File: config.mk
export PLATFORM = ihp-sg13g2
export DESIGN_NAME = ava_pixel_fetch
export DESIGN_NICKNAME = d
export VERILOG_FILES = /design/src/rtl/ava_pixel_fetch.sv
export SDC_FILE = /design/constraint.sdc
export NUM_CORES = 1
export LEC_CHECK = 0
export BUFFER_PORTS_ARGS = -buffer_cell sg13g2_buf_4
export CORE_ASPECT_RATIO = 1.25
export CORE_UTILIZATION = 30
export DETAILED_ROUTE_END_ITERATION = 8
export SYNTH_ARGS = -nofsm -noshare
export SYNTH_HDL_FRONTEND = slang
export SYNTH_SLANG_ARGS = --single-unit
File: constraint.sdc
create_clock -name clk -period 1.9 [get_ports clk]
set_input_delay 0.19 -clock clk [delete_from_list [all_inputs] [get_ports clk]]
set_output_delay 0.19 -clock clk [all_outputs]
set_load 0.01 [all_outputs]
File: src/rtl/ava_pixel_fetch.sv
`default_nettype none
// ============================================================================
// Module  : ava_pixel_fetch
// Brief   : VRAM frame scanner, 1/2/4/8 bpp palette or 32 bpp direct -> 24b stream
// Revision: 1.0  initial release
// ============================================================================
module ava_pixel_fetch #(
    parameter int H_RES           = 640,
    parameter int V_RES           = 480,
    parameter int VRAM_ADDR_WIDTH = 17,
    parameter int PRAM_ADDR_WIDTH = 8
) (
    input  logic                       clk,
    input  logic                       reset_n,
    input  logic                       enable,
    input  logic [2:0]                 bpp_sel,
    input  logic [VRAM_ADDR_WIDTH-1:0] frame_base,
    output logic [VRAM_ADDR_WIDTH-1:0] vram_a,
    output logic                       vram_en,
    input  logic [31:0]                vram_d,
    output logic [PRAM_ADDR_WIDTH-1:0] pram_a,
    output logic                       pram_en,
    input  logic [31:0]                pram_d,
    output logic [23:0]                out_pixel,
    output logic                       out_valid,
    input  logic                       out_ready,
    output logic                       out_sof,
    output logic                       out_eol,
    output logic                       frame_done
);

    localparam int c_xw = (H_RES > 1) ? $clog2(H_RES) : 1;
    localparam int c_yw = (V_RES > 1) ? $clog2(V_RES) : 1;
    localparam int c_aw = VRAM_ADDR_WIDTH;

    typedef enum logic [1:0] {
        S_IDLE  = 2'd0,
        S_RUN   = 2'd1,
        S_DRAIN = 2'd2
    } state_t;

    state_t state_q, state_d;

    logic [1:0]      bpp_log_q;
    logic            mode32_q;
    logic [c_aw-1:0] stride_q, line_base_q, word_idx_q;
    logic [c_xw-1:0] x_q;
    logic [c_yw-1:0] y_q;
    logic [4:0]      sub_q;

    logic            s1_valid_q, s1_new_q, s1_sof_q, s1_eol_q;
    logic [4:0]      s1_sub_q;
    logic [31:0]     word_q;
    logic            s2_valid_q, s2_sof_q, s2_eol_q;
    logic [23:0]     s2_direct_q;
    logic            out_valid_q, out_sof_q, out_eol_q;
    logic [23:0]     out_pixel_q;

    logic            adv, issue, x_last, y_last, sub_last, pipe_empty;
    logic [4:0]      sub_max;
    logic [1:0]      sel_log;
    logic            sel_m32;
    logic [c_aw-1:0] sel_stride;
    logic [31:0]     w_word, w_shifted;
    logic [4:0]      w_shamt;
    logic [7:0]      w_mask, w_field;
    logic            w_unused;

    assign adv        = ~out_valid_q | out_ready;
    assign issue      = (state_q == S_RUN) & adv;
    assign x_last     = (x_q == c_xw'(H_RES - 1));
    assign y_last     = (y_q == c_yw'(V_RES - 1));
    assign sub_last   = (sub_q == sub_max);
    assign pipe_empty = ~s1_valid_q & ~s2_valid_q & ~out_valid_q;

    // Decode of the depth select; unsupported codes fall back to 8 bpp.
    always_comb begin
        sel_log    = 2'd3;
        sel_m32    = 1'b0;
        sel_stride = c_aw'(H_RES / 4);
        case (bpp_sel)
            3'd0:    begin sel_log = 2'd0; sel_stride = c_aw'(H_RES / 32); end
            3'd1:    begin sel_log = 2'd1; sel_stride = c_aw'(H_RES / 16); end
            3'd2:    begin sel_log = 2'd2; sel_stride = c_aw'(H_RES / 8);  end
            3'd4:    begin sel_m32 = 1'b1; sel_stride = c_aw'(H_RES);      end
            default: ;
        endcase
    end

    always_comb begin
        sub_max = 5'd0;
        if (!mode32_q) begin
            case (bpp_log_q)
                2'd0:    sub_max = 5'd31;
                2'd1:    sub_max = 5'd15;
                2'd2:    sub_max = 5'd7;
                default: sub_max = 5'd3;
            endcase
        end
    end

    always_comb begin
        state_d = state_q;
        case (state_q)
            S_IDLE:  if (enable) state_d = S_RUN;
            S_RUN:   if (adv && x_last && y_last) state_d = S_DRAIN;
            S_DRAIN: if (pipe_empty) state_d = S_IDLE;
            default: state_d = S_IDLE;
        endcase
    end

    always_ff @(posedge clk or negedge reset_n) begin
        if (!reset_n) begin
            state_q     <= S_IDLE;
            bpp_log_q   <= 2'd0;
            mode32_q    <= 1'b0;
            stride_q    <= '0;
            line_base_q <= '0;
            word_idx_q  <= '0;
            x_q         <= '0;
            y_q         <= '0;
            sub_q       <= '0;
        end else begin
            state_q <= state_d;
            if (state_q == S_IDLE && enable) begin
                bpp_log_q   <= sel_log;
                mode32_q    <= sel_m32;
                stride_q    <= sel_stride;
                line_base_q <= frame_base;
                word_idx_q  <= '0;
                x_q         <= '0;
                y_q         <= '0;
                sub_q       <= '0;
            end else if (issue) begin
                if (x_last) begin
                    x_q         <= '0;
                    y_q         <= y_q + 1'b1;
                    sub_q       <= '0;
                    word_idx_q  <= '0;
                    line_base_q <= line_base_q + stride_q;
                end else begin
                    x_q <= x_q + 1'b1;
                    if (sub_last) begin
                        sub_q      <= '0;
                        word_idx_q <= word_idx_q + c_aw'(1);
                    end else begin
                        sub_q <= sub_q + 5'd1;
                    end
                end
            end
        end
    end

    // S1: a fresh VRAM word is only on vram_d for the first pixel of that word.
    assign w_word    = s1_new_q ? vram_d : word_q;
    assign w_shamt   = s1_sub_q << bpp_log_q;
    assign w_shifted = w_word >> w_shamt;

    always_comb begin
        case (bpp_log_q)
            2'd0:    w_mask = 8'h01;
            2'd1:    w_mask = 8'h03;
            2'd2:    w_mask = 8'h0F;
            default: w_mask = 8'hFF;
        endcase
    end

    assign w_field  = w_shifted[7:0] & w_mask;
    assign w_unused = ^{pram_d[31:24], w_shifted[31:8], w_word[31:24]};

    always_ff @(posedge clk or negedge reset_n) begin
        if (!reset_n) begin
            s1_valid_q  <= 1'b0;
            s1_new_q    <= 1'b0;
            s1_sof_q    <= 1'b0;
            s1_eol_q    <= 1'b0;
            s1_sub_q    <= '0;
            word_q      <= '0;
            s2_valid_q  <= 1'b0;
            s2_sof_q    <= 1'b0;
            s2_eol_q    <= 1'b0;
            s2_direct_q <= '0;
            out_valid_q <= 1'b0;
            out_sof_q   <= 1'b0;
            out_eol_q   <= 1'b0;
            out_pixel_q <= '0;
        end else if (adv) begin
            s1_valid_q <= issue;
            s1_new_q   <= issue & (sub_q == 5'd0);
            s1_sof_q   <= issue & (x_q == '0) & (y_q == '0);
            s1_eol_q   <= issue & x_last;
            s1_sub_q   <= sub_q;
            if (s1_valid_q) begin
                word_q <= w_word;
            end
            s2_valid_q  <= s1_valid_q;
            s2_sof_q    <= s1_valid_q & s1_sof_q;
            s2_eol_q    <= s1_valid_q & s1_eol_q;
            s2_direct_q <= w_word[23:0];
            out_valid_q <= s2_valid_q;
            out_sof_q   <= s2_valid_q & s2_sof_q;
            out_eol_q   <= s2_valid_q & s2_eol_q;
            if (s2_valid_q) begin
                out_pixel_q <= mode32_q ? s2_direct_q : pram_d[23:0];
            end
        end
    end

    assign vram_a     = line_base_q + word_idx_q;
    assign vram_en    = issue & (sub_q == 5'd0);
    assign pram_a     = PRAM_ADDR_WIDTH'(w_field);
    assign pram_en    = adv & s1_valid_q & ~mode32_q;
    assign out_pixel  = out_pixel_q;
    assign out_valid  = out_valid_q;
    assign out_sof    = out_sof_q;
    assign out_eol    = out_eol_q;
    assign frame_done = (state_q == S_DRAIN) & pipe_empty;

endmodule
`default_nettype wire

==> results of run 1 <==
-- flip-flops by register name, indices dropped and copies added (netlist names) --
signal and flops:
s2_eol_q 1, s1_sub_q 5, s2_sof_q 1, x_q 10, word_q 32, out_pixel 24, line_base_q 17, s1_new_q 1
bpp_log_q 2, out_valid 1, s1_eol_q 1, out_sof 1, sub_q 5, s2_direct_q 24, s1_valid_q 1, word_idx_q 17
s1_sof_q 1, s2_valid_q 1, stride_q 7, state_q 2, out_eol 1, y_q 9
-- critical path, stage by stage, from the launching register on --
cell and delay, ns:
dfrbpq_1 0.18, or2_1 0.14, nand4_1 0.08, nand4_1 0.16, a221oi_1 0.18, a221oi_1 0.09
a221oi_1 0.18, buf_2 0.12, a21oi_2 0.03, or2_1 0.14, nor4_2 0.12, nor4_2 0.07
xnor2_1 0.12, buf_4 0.13
-- metal layers --
layer   vias up  track usage, %  share of wire [%]
Metal3      155           9.453                 42
Metal4        0               0                2.0
Metal1     4714               -                  -
Metal5        -               0                  0
Metal2     4062           16.63                 56
-- through the flow --
step	total power [mW]	utilization [%]
final	18.59	38.11
after floorplan	11.92	-
after CTS	18.44	37.72
after global placement	14.19	34.06
after detailed placement	14.31	34.06
after global routing	19.58	38.11
-- cell families (layout without fill, tap and decap cells) --
family                    count (synthesis)  after routing  share of synthesized area, %
DFF                                     164            164                         43.07
buffers and inverters                   141            454                         7.013
and+or+nand+nor                         401            401                         18.20
AOI/OAI and AO/OA                       276            276                         14.29
xor gates and xnor gates                 62             62                         4.825
muxes                                   101            101                         12.61
-- power by group --
group,total (mW),internal (mW),switching (mW)
Sequential,7.15,6.48,0.666
Combinational,7.77,4.22,3.54
Clock,3.68,2.50,1.17
-- synth_stat cells (2+ instances only) --
library cell and count:
dfrbpq_1 164, o21ai_1 138, nand2_1 114, a21oi_1 98
nor2_1 86, mux2_1 75, buf_1 71, nor2b_1 59
xnor2_1 40, nand3_1 36, and2_1 29, inv_1 29
mux4_1 26, xor2_1 22, buf_2 19, nand2b_1 16
or2_1 16, a21o_1 15, buf_4 11, a221oi_1 10
nand4_1 10, nor3_1 10, buf_8 9, a22oi_1 8
nor4_1 8, a21oi_2 6, and3_1 4, and3_2 3
buf_16 2, nor3_2 2, nor4_2 2
-- final cells by class --
cell class | count | area share [%]
Multi-Input combinational cell | 840 | 40.20
Sequential cell | 164 | 34.37
Timing Repair Buffer | 372 | 18.23
Clock buffer | 49 | 6.423
Inverter | 29 | 0.6818
Clock inverter | 4 | 0.09297
-- repair_timing --
action                                  4_1_cts  5_1_grt
endpoints found under the setup margin       19       41
resized for setup                            39       31
setup buffers                                25       15
hold endpoints to repair                     24        2
hold buffers                                 23        2
pin swaps                                    21       16
-- worst max-delay path by stage --
| stage | startpoint | endpoint |
|---|---|---|
| floorplan | word_idx_q[0] | word_idx_q[16] |
| global placement | line_base_q[6] | vram_a[13] |
| detailed placement | word_idx_q[6] | vram_a[13] |
| finish | word_idx_q[6] | vram_a[16] |
| CTS | word_idx_q[6] | vram_a[16] |
| global route | word_idx_q[6] | vram_a[15] |
==> metrics, run 1 <==
starting density of the core 30.35%; final setup vio count 19; vias in the first global route 9110; Ys Warns 1; core box area 61460 um^2; outcome finished with violations; WL Metal4 790 um; hpwl dp 30.74 mm; RSZ-0062 raised after global routing yes; Die W 258.0 um; Fin Hold WS 0.02996 ns; Fmax achieved 0.4305 GHz; Area Growth Syn to Fin 25.54%; initial antenna violation count 0; Die Span Y 313.8 um; flop2flop setup slack -0.04 ns; grt total ovfl 0; Remaining DRCs 0; Crit Reg-Reg Startpoint line_base_q[2]; hold_sp vram_d[1]; WP data arrival 2.13 ns; row count 73; most common cell after layout, fill and taps aside buf_1; wire length on Metal2 22.12 mm; Netlist cell types 38; WHS Endpoint word_q[1]; DR vias 8931; antenna viol nets, final 0; register area 8049 um^2; setup ws final -0.4230 ns; clock buffer count from CTS 49; Power Dens Cells 793.7 nW/um^2; ranking of synthesized cells by area dfrbpq_1 43%, mux2_1 7.3%, o21ai_1 6.7%; Tapcells 0; multi-input logic area 9415 um^2; required time of the critical path 1.71 ns; CP endpoint kind primary output; Yosys reg bits 164; fin area 23420 um^2; Syn Inst Count 1145; critical path class register to primary output; placed cells 1345; initial DRC count 392; Nets 1544; Clk Latency, worst-skew pair 0.38 ns; HP Class input pin to register; endpoints failing hold 0; Placer Congestion 0.4851; CTS tree built; failing checks max-fanout violations, negative setup slack; P_leak 2551 nW; setup tns final -3.887 ns; first-pass GRT wire length 61.16 mm; Clock Sinks 164; htree depth 5; worst clock skew 0.01393 ns; ys flop type dfrbpq_1; max_slew headroom 85.91%; dpl ws -0.07511 ns; io pins 143; # diodes 0; Placed Area 20930 um^2; share of cells above drive strength 1 19.68%; Max Root-Sink Buffers 3; critical-path maximum fanout 4; Syn Nets 1233; cell chosen for the clock root buf_8; TritonRoute pass-1 iters 5; FF-to-FF path depth 14; hold depth 2; average cell area after synthesis 16.29 um^2; most frequent cells in the layout 158 x buf_1, 156 x dfrbpq_1, 138 x o21ai_1; Clk pin slew, worst setup/hold paths 0.03 ns; drt total wl 39.49 mm; Finished Layout Cells 1458; Slew Viols, Final 0; end of the worst register-to-register path line_base_q[16]; WL/cell 27.08 um; Mapped Area 18650 um^2; post-layout min period 2.323 ns; max_cap viols 0; period utilisation layout 122.3%; max-fanout violation count 1; slew of the pin with the lowest slew margin 0.3533 ns; total die area 80970 um^2; gr usage total 6.358%; Yosys top cell by area dfrbpq_1; PortBufs 134; Metal3 wire length 16.57 mm; maximum vdd ir drop 0.008029 V; top cell type's share of synthesized area 43.07%; startpoint types register; # fillers 3823; Seq/Total Area, Yosys 43.07%; largest net degree at the start of global routing 17; DR vias/cell 6.126
(Power assumes the default switching activity.)
==> run 2: changes to the inputs <==
--- a/config.mk
+++ b/config.mk
@@ -5,6 +5,7 @@
 export SDC_FILE = /design/constraint.sdc
 export NUM_CORES = 1
 export LEC_CHECK = 0
+export ABC_AREA = 1
 export BUFFER_PORTS_ARGS = -buffer_cell sg13g2_buf_4
 export CORE_ASPECT_RATIO = 1.25
 export CORE_UTILIZATION = 30
==> run 2 against run 1 <==
Effect of this change:
- the run still ends with max-fanout violations, negative setup slack unresolved
- fmax fell by 2.3%
- via count rose by 9.2%
- routed wire length rose by 6.1%
- largest cell class unchanged
- largest power group unchanged
==> metrics, run 2 <==
end of the worst register-to-register path word_idx_q[16]; Critical Path Sink vram_a[15]; ranking of synthesized cells by area dfrbpq_1 46%, o21ai_1 8.6%, nand2_1 8.4%; htree depth 5 (unchanged); max-fanout violation count 1 (unchanged); row count 71 (-2.7%); ys flop type dfrbpq_1; Seq/Total Area, Yosys 45.57% (+2.5 points); Ys Warns 1 (unchanged); initial DRC count 600 (+53%); endpoints failing hold 0 (unchanged); first-pass GRT wire length 64.74 mm (+5.9%); core box area 58100 um^2 (-5.5%); antenna viol nets, final 0 (unchanged); Cell Chain, Critical Path nand2_2 > o21ai_1 > nand2_2 > nand3_1 > nand3_1 > nand2_1 > nand2b_1 > nand2b_1 > nand3_1 > nand2b_1 > nand3_1 > nand2b_1 > nand3_1 > nand2b_1 > nand3_1 > nand2b_1 > nand2_2 > xnor2_1 > buf_4; Yosys top cell by area dfrbpq_1; # fillers 3669 (-4.0%); initial antenna violation count 0 (unchanged); WP data arrival 2.19 ns (+0.06 ns); FF-to-FF path depth 18 (+4); final core occ 40.18% (+2.1 points); largest net degree at the start of global routing 17 (unchanged); vias in the first global route 9839 (+8.0%); Clock Sinks 164 (unchanged); CP max-delay cell dfrbpq_2; RSZ-0062 raised after global routing yes; WL/cell 25.25 um (-6.8%); Tapcells 0 (unchanged); total die area 77080 um^2 (-4.8%); average cell area after synthesis 13.88 um^2 (-15%); total power 19.62 mW (+5.6%); setup ws final -0.4778 ns (-0.05487 ns); Largest register FFs 32 (unchanged); wire length on Metal2 23.60 mm (+6.7%); Clk pin slew, worst setup/hold paths 0.03 ns (about the same); critical path class register to primary output; CP endpoint kind primary output; # diodes 0 (unchanged); outcome finished with violations; Metal3 wire length 16.79 mm (+1.3%); flop2flop setup slack 0.04 ns (+0.08 ns); WL Metal4 1.497 mm (+89%); grt total ovfl 0 (unchanged); max_slew headroom 88.52% (+2.6 points); Yosys reg bits 164 (unchanged); PortBufs 134 (unchanged); TritonRoute pass-1 iters 5 (unchanged); top-count cell post-synth nand2_1; DR vias/cell 5.881 (-4.0%); top cell type's share of synthesized area 45.57% (+2.5 points); io pins 143 (unchanged); startpoint types register; critical-path maximum fanout 2 (-2); post-layout min period 2.378 ns (+0.05487 ns); max_cap viols 0 (unchanged); maximum vdd ir drop 0.04157 V (+420%); most frequent cells in the layout 209 x buf_1, 193 x nand2_1, 168 x o21ai_1; Die W 251.8 um (-2.4%); CTS tree built; HP Class input pin to register; Max Root-Sink Buffers 3 (unchanged); DR vias 9757 (+9.2%); Mapped Area 17630 um^2 (-5.5%); Remaining DRCs 0 (unchanged); final setup vio count 16 (-3); Power Dens Cells 840.5 nW/um^2 (+5.9%); starting density of the core 30.35% (about the same); Syn Inst Count 1270 (+11%); hpwl dp 32.65 mm (+6.2%); P_leak 2326 nW (-8.8%); Area Growth Syn to Fin 32.39%; most common cell after layout, fill and taps aside buf_1; Syn Nets 1358 (+10%); Placer Congestion 0.5142 (+6.0%); required time of the critical path 1.71 ns (about the same); drt total wl 41.89 mm (+6.1%); Nets 1745 (+13%); share of cells above drive strength 1 20.49% (+0.81 points); worst clock skew 0.009307 ns (-0.004626 ns); crit-path max cell delay 0.19 ns (about the same); clock buffer count from CTS 49 (unchanged); Biggest register word_q; Placed Area 20630 um^2 (-1.4%); Crit Reg-Reg Startpoint word_idx_q[0]; commonest cells in the netlist 205 x nand2_1, 168 x o21ai_1, 164 x dfrbpq_1; failing checks max-fanout violations, negative setup slack; dpl ws -0.05318 ns (+0.02193 ns); Fmax achieved 0.4205 GHz (-2.3%); crit path from line_base_q[0]; Die Span Y 306.1 um (-2.5%); Netlist cell types 32 (-16%); fin area 23340 um^2 (-0.32%); Slew Viols, Final 0 (unchanged); Clk Latency, worst-skew pair 0.37 ns (about the same); slew of the pin with the lowest slew margin 0.2878 ns (-0.06556 ns); setup tns final -3.795 ns (+0.09207 ns); gr usage total 7.101% (+0.74 points); cell chosen for the clock root buf_8; period utilisation layout 125.1% (+2.9 points)
run 2: cell types whose count changed after synthesis, moves of 16 or more:
| cell | delta |
|---|---|
| inv_1 | +119 |
| nand2_1 | +91 |
| nor2b_1 | -42 |
| mux2_1 | -35 |
| nor2_1 | +32 |
| o21ai_1 | +30 |
| xnor2_1 | -29 |
| and2_1 | -26 |
| mux4_1 | -26 |
| nand2b_1 | +26 |
| nor3_1 | +18 |
| nand2_2 | +17 |
| a21oi_1 | +16 |
| or2_1 | -16 |
run 2: final cells by class:
type                       count  area, um^2  area share (%)
clock buffer                  49        1504           6.443
inverter                     152       861.8           3.692
sequential                   164        8050           34.49
multi-input combinational    890        8466           36.27
clock inverter                 4       21.77         0.09327
timing repair buffer         400        4440           19.02
run 2: worst min-delay path by stage:
stage,start,endpoint,cells past startpoint
final,bpp_sel[2],stride_q[9],3
after global routing,frame_base[8],line_base_q[8],3
after CTS,frame_base[5],line_base_q[5],3
after detailed placement,s1_sof_q,s2_sof_q,2
after global placement,s2_eol_q,out_eol,2
after floorplan,s1_eol_q,s2_eol_q,2
run 2: stage by stage:
stage / hold slack [ns] / cells
global placement: 0.2767 / 1540
global route: 0.004187 / 1659
CTS: 0.001019 / 1639
detailed placement: 0.2818 / 1540
finish: 0.02830 / 1659
floorplan: 0.2675 / 1270
run 2: cell families (layout without fill, tap and decap cells):
kind of cell / count (synthesis) / after routing / share of synthesized area (%)
buffers and inverters: 216 / 605 / 7.625
AOI/OAI and AO/OA: 326 / 326 / 17.67
muxes: 40 / 40 / 4.116
DFF: 164 / 164 / 45.57
xor gates and xnor gates: 24 / 24 / 1.976
and+or+nand+nor: 500 / 500 / 23.05
run 2: power by group:
group	internal (mW)	total, mW	switching (mW)
Clock	2.50	3.68	1.18
Combinational	4.07	8.92	4.84
Sequential	6.50	7.02	0.527
Total	13.1	19.6	6.55
run 2: per-layer routing:
metal	GRT usage, %	share of wire, %	vias up
Metal5	0	0	-
Metal4	0.1547	3.6	0
Metal3	10.37	40	249
Metal2	18.63	56	4408
Metal1	-	-	5100
run 2: what timing repair did:
item | 4_1_cts | 5_1_grt
setup buffers | 39 | 32
hold endpoints to repair | 7 | 1
setup endpoints to repair | 18 | 36
gates resized for setup | 79 | 43
pin swaps | 29 | 40
hold buffers | 7 | 1
run 2: critical path: cells and delay by family (launching register included):
family                 cells  cell delay (ns)
AND/OR/NAND/NOR           16             1.31
XOR/XNOR                   1             0.08
AO/OA/AOI/OAI              1             0.16
flip-flops                 1             0.19
buffers and inverters      1             0.11
==> run 3: changes to the inputs <==
==> constraint.sdc (replaced) <==
create_clock -name clk -period 2.49 [get_ports clk]
set_input_delay 0.249 -clock clk [delete_from_list [all_inputs] [get_ports clk]]
set_output_delay 0.249 -clock clk [all_outputs]
set_load 0.01 [all_outputs]
==> run 3 against run 2 <==
Effect of this change:
- the flow still finishes with violations (max-fanout violations, negative setup slack)
- cell area down 6.1%
- count of clock-buffer cells in the layout unchanged
- setup slack better by 0.44 ns
- clock skew is 0.00079 ns lower
- total power decreased by 28%
- combinational power is 33% lower
- register-to-register slack better by 0.46 ns
- global-route usage shrank 0.17 points
- non-clock buffer count is 102 lower
- final cell count decreased by 6.1%
- utilization decreased by 2.5 points
- critical path type unchanged
- critical endpoint is now vram_a[16]
==> metrics, run 3 (synthesis results as in run 2) <==
Remaining DRCs 0 (unchanged); Clock Sinks 164 (unchanged); gr usage total 6.928% (-0.17 points); Power Dens Cells 647.7 nW/um^2 (-23%); critical-path maximum fanout 2 (unchanged); DR vias 9385 (-3.8%); WL/cell 26.01 um (+3.0%); cell internal pwr 9.413 mW (-28%); most frequent cells in the layout 200 x nand2_1, 168 x o21ai_1, 158 x dfrbpq_1; period utilisation layout 101.6%; RSZ-0062 raised after global routing yes; Slew Viols, Final 0 (unchanged); maximum vdd ir drop 0.009243 V (-78%); final setup vio count 2 (-14); Max Root-Sink Buffers 3 (unchanged); Crit path max-delay family simple AND/OR/NAND/NOR gates; FF-to-FF path depth 18 (unchanged); Logic pwr share 42.3% (-3.1 points); WHS Endpoint stride_q[2]; Area Growth Syn to Fin 24.27%; share of cells above drive strength 1 17.28% (-3.2 points); grt total ovfl 0 (unchanged); post-layout min period 2.530 ns; Largest register FFs 32 (unchanged); Crit Reg-Reg Startpoint word_idx_q[0]; hpwl dp 31.70 mm (-2.9%); critical path class register to primary output; most common cell after layout, fill and taps aside nand2_1; max_slew headroom 82.88% (-5.6 points); slew of the pin with the lowest slew margin 0.4292 ns (+0.1414 ns); switching share of power 33.66% (+0.30 points); TritonRoute pass-1 iters 5 (unchanged); dpl ws 0.3148 ns (+0.3680 ns); max_cap viols 0 (unchanged); # diodes 0 (unchanged); P_leak 2384 nW (+2.5%); Clk pin slew, worst setup/hold paths 0.03 ns (about the same); largest net degree at the start of global routing 17 (unchanged); setup ws final -0.03959 ns (+0.4382 ns); WL Metal4 1.015 mm (-32%); io pins 143 (unchanged); required time of the critical path 2.24 ns (+0.53 ns); endpoints failing hold 0 (unchanged); clock power share 19.9% (+1.1 points); Buf/Inv on CP 1 (unchanged); CP endpoint kind primary output; end of the worst register-to-register path word_idx_q[16]; Die Span Y 306.1 um (unchanged); wire length on Metal2 23.02 mm (-2.5%); part of the power in registers 37.8% (+2.0 points); Nets 1643 (-5.8%); HP Class input pin to register; failing checks max-fanout violations, negative setup slack; total power 14.19 mW (-28%); total die area 77080 um^2 (unchanged); cell chosen for the clock root buf_8; vias in the first global route 9395 (-4.5%); htree depth 5 (unchanged); Placed Area 20010 um^2 (-3.0%); # fillers 3763 (+2.6%); hold_sp bpp_sel[1]; startpoint types register; Clk Latency, worst-skew pair 0.37 ns (about the same); outcome finished with violations; core box area 58100 um^2 (unchanged); antenna viol nets, final 0 (unchanged); hold depth 2 (-1); flop2flop setup slack 0.50 ns (+0.46 ns); crit-path max cell delay 0.19 ns (about the same); Fmax achieved 0.3953 GHz; first-pass GRT wire length 62.73 mm (-3.1%); max-fanout violation count 1 (unchanged); row count 71 (unchanged); Die W 251.8 um (unchanged); fin area 21910 um^2 (-6.1%); drt total wl 40.50 mm (-3.3%); PortBufs 134 (unchanged); Cell Chain, Critical Path nand2_2 > o21ai_1 > nand2_2 > nand3_1 > nand3_1 > nand2_1 > nand3_1 > nand2_1 > nand3_1 > nand2_2 > nand3_1 > nand2_2 > nand3_1 > nand2_1 > nand3_1 > nand2_1 > nand2_1 > nand2_1 > nand2_1 > buf_4; clock buffer count from CTS 49 (unchanged); Tapcells 0 (unchanged); starting density of the core 30.35% (unchanged); worst clock skew 0.008516 ns (-0.0007916 ns); Metal3 wire length 16.47 mm (-1.9%); Net Sw Power 4.778 mW (-27%); CTS tree built; Placer Congestion 0.5124 (-0.35%); CP max-delay cell dfrbpq_2; WP data arrival 2.28 ns (+0.09 ns); initial antenna violation count 0 (unchanged); Hold-fix buffers, CTS 0 (-7); DR vias/cell 6.028 (+2.5%); Biggest register word_q; setup tns final -0.05781 ns (+3.737 ns); initial DRC count 609 (+1.5%)
-- run 3: changes by cell type in the layout (fill, tap and decap cells not counted), moves of 7 or more --
cell           before  now
buf_1             209  143
a21oi_2            21   10
nand2_1           193  200
nor2_1            104  113
buf_8              54   34
a21oi_1           101  112
nor2_2             23   14
nand2_2            29   22
dlygate4sd3_1       8    0
-- run 3: worst max-delay path by stage --
stage	from	end	slack (ns)	cells past startpoint
detailed placement	word_idx_q[0]	vram_a[16]	0.31	19
global route	line_base_q[0]	vram_a[15]	-0.34	19
finish	word_idx_q[0]	vram_a[16]	-0.04	20
global placement	bpp_log_q[1]	pram_a[4]	0.36	10
floorplan	word_idx_q[0]	vram_a[15]	0.72	18
CTS	line_base_q[0]	vram_a[16]	-0.002	19
-- run 3: cell type report --
| type | count | area, um^2 | area share, % |
|---|---|---|---|
| multi-input cells | 890 | 8312 | 37.93 |
| flip-flops and latches | 164 | 8045 | 36.71 |
| repair buffers | 298 | 3182 | 14.52 |
| clock buffers | 49 | 1504 | 6.864 |
| inverters | 152 | 847.3 | 3.867 |
| clock inverters | 4 | 21.77 | 0.09936 |
-- run 3: repair_timing --
| item | in CTS | in global routing |
|---|---|---|
| resized for setup | 9 | 30 |
| setup endpoints to repair | 8 | 14 |
| setup buffers | 32 | 19 |
| pin swaps | 4 | 17 |
-- run 3: routing by layer --
| metal | global-route usage [%] | share of wire [%] | vias to the layer above |
|---|---|---|---|
| Metal5 | 0 | 0 | - |
| Metal2 | 18.18 | 57 | 4311 |
| Metal4 | 0.1105 | 2.5 | 0 |
| Metal3 | 10.14 | 41 | 191 |
| Metal1 | - | - | 4883 |
-- run 3: stage by stage --
step / cells / utilization [%] / hold slack, ns
after floorplan: 1270 / - / 0.2675
after global placement: 1467 / 34.43 / 0.2763
after detailed placement: 1467 / 34.43 / 0.2829
after CTS: 1552 / 37.49 / 0.02068
after global routing: 1557 / 37.72 / 0.03116
final: 1557 / 37.72 / 0.05770
-- run 3: power groups by stage --
stage / Sequential [mW] / Combinational, mW / Clock [mW]
after detailed placement: 5.38 / 5.72 / 0
after global routing: 5.44 / 6.73 / 2.98
after global placement: 5.37 / 5.63 / 0
after floorplan: 5.28 / 3.61 / 0
final: 5.36 / 6.01 / 2.83
after CTS: 5.36 / 5.89 / 2.85
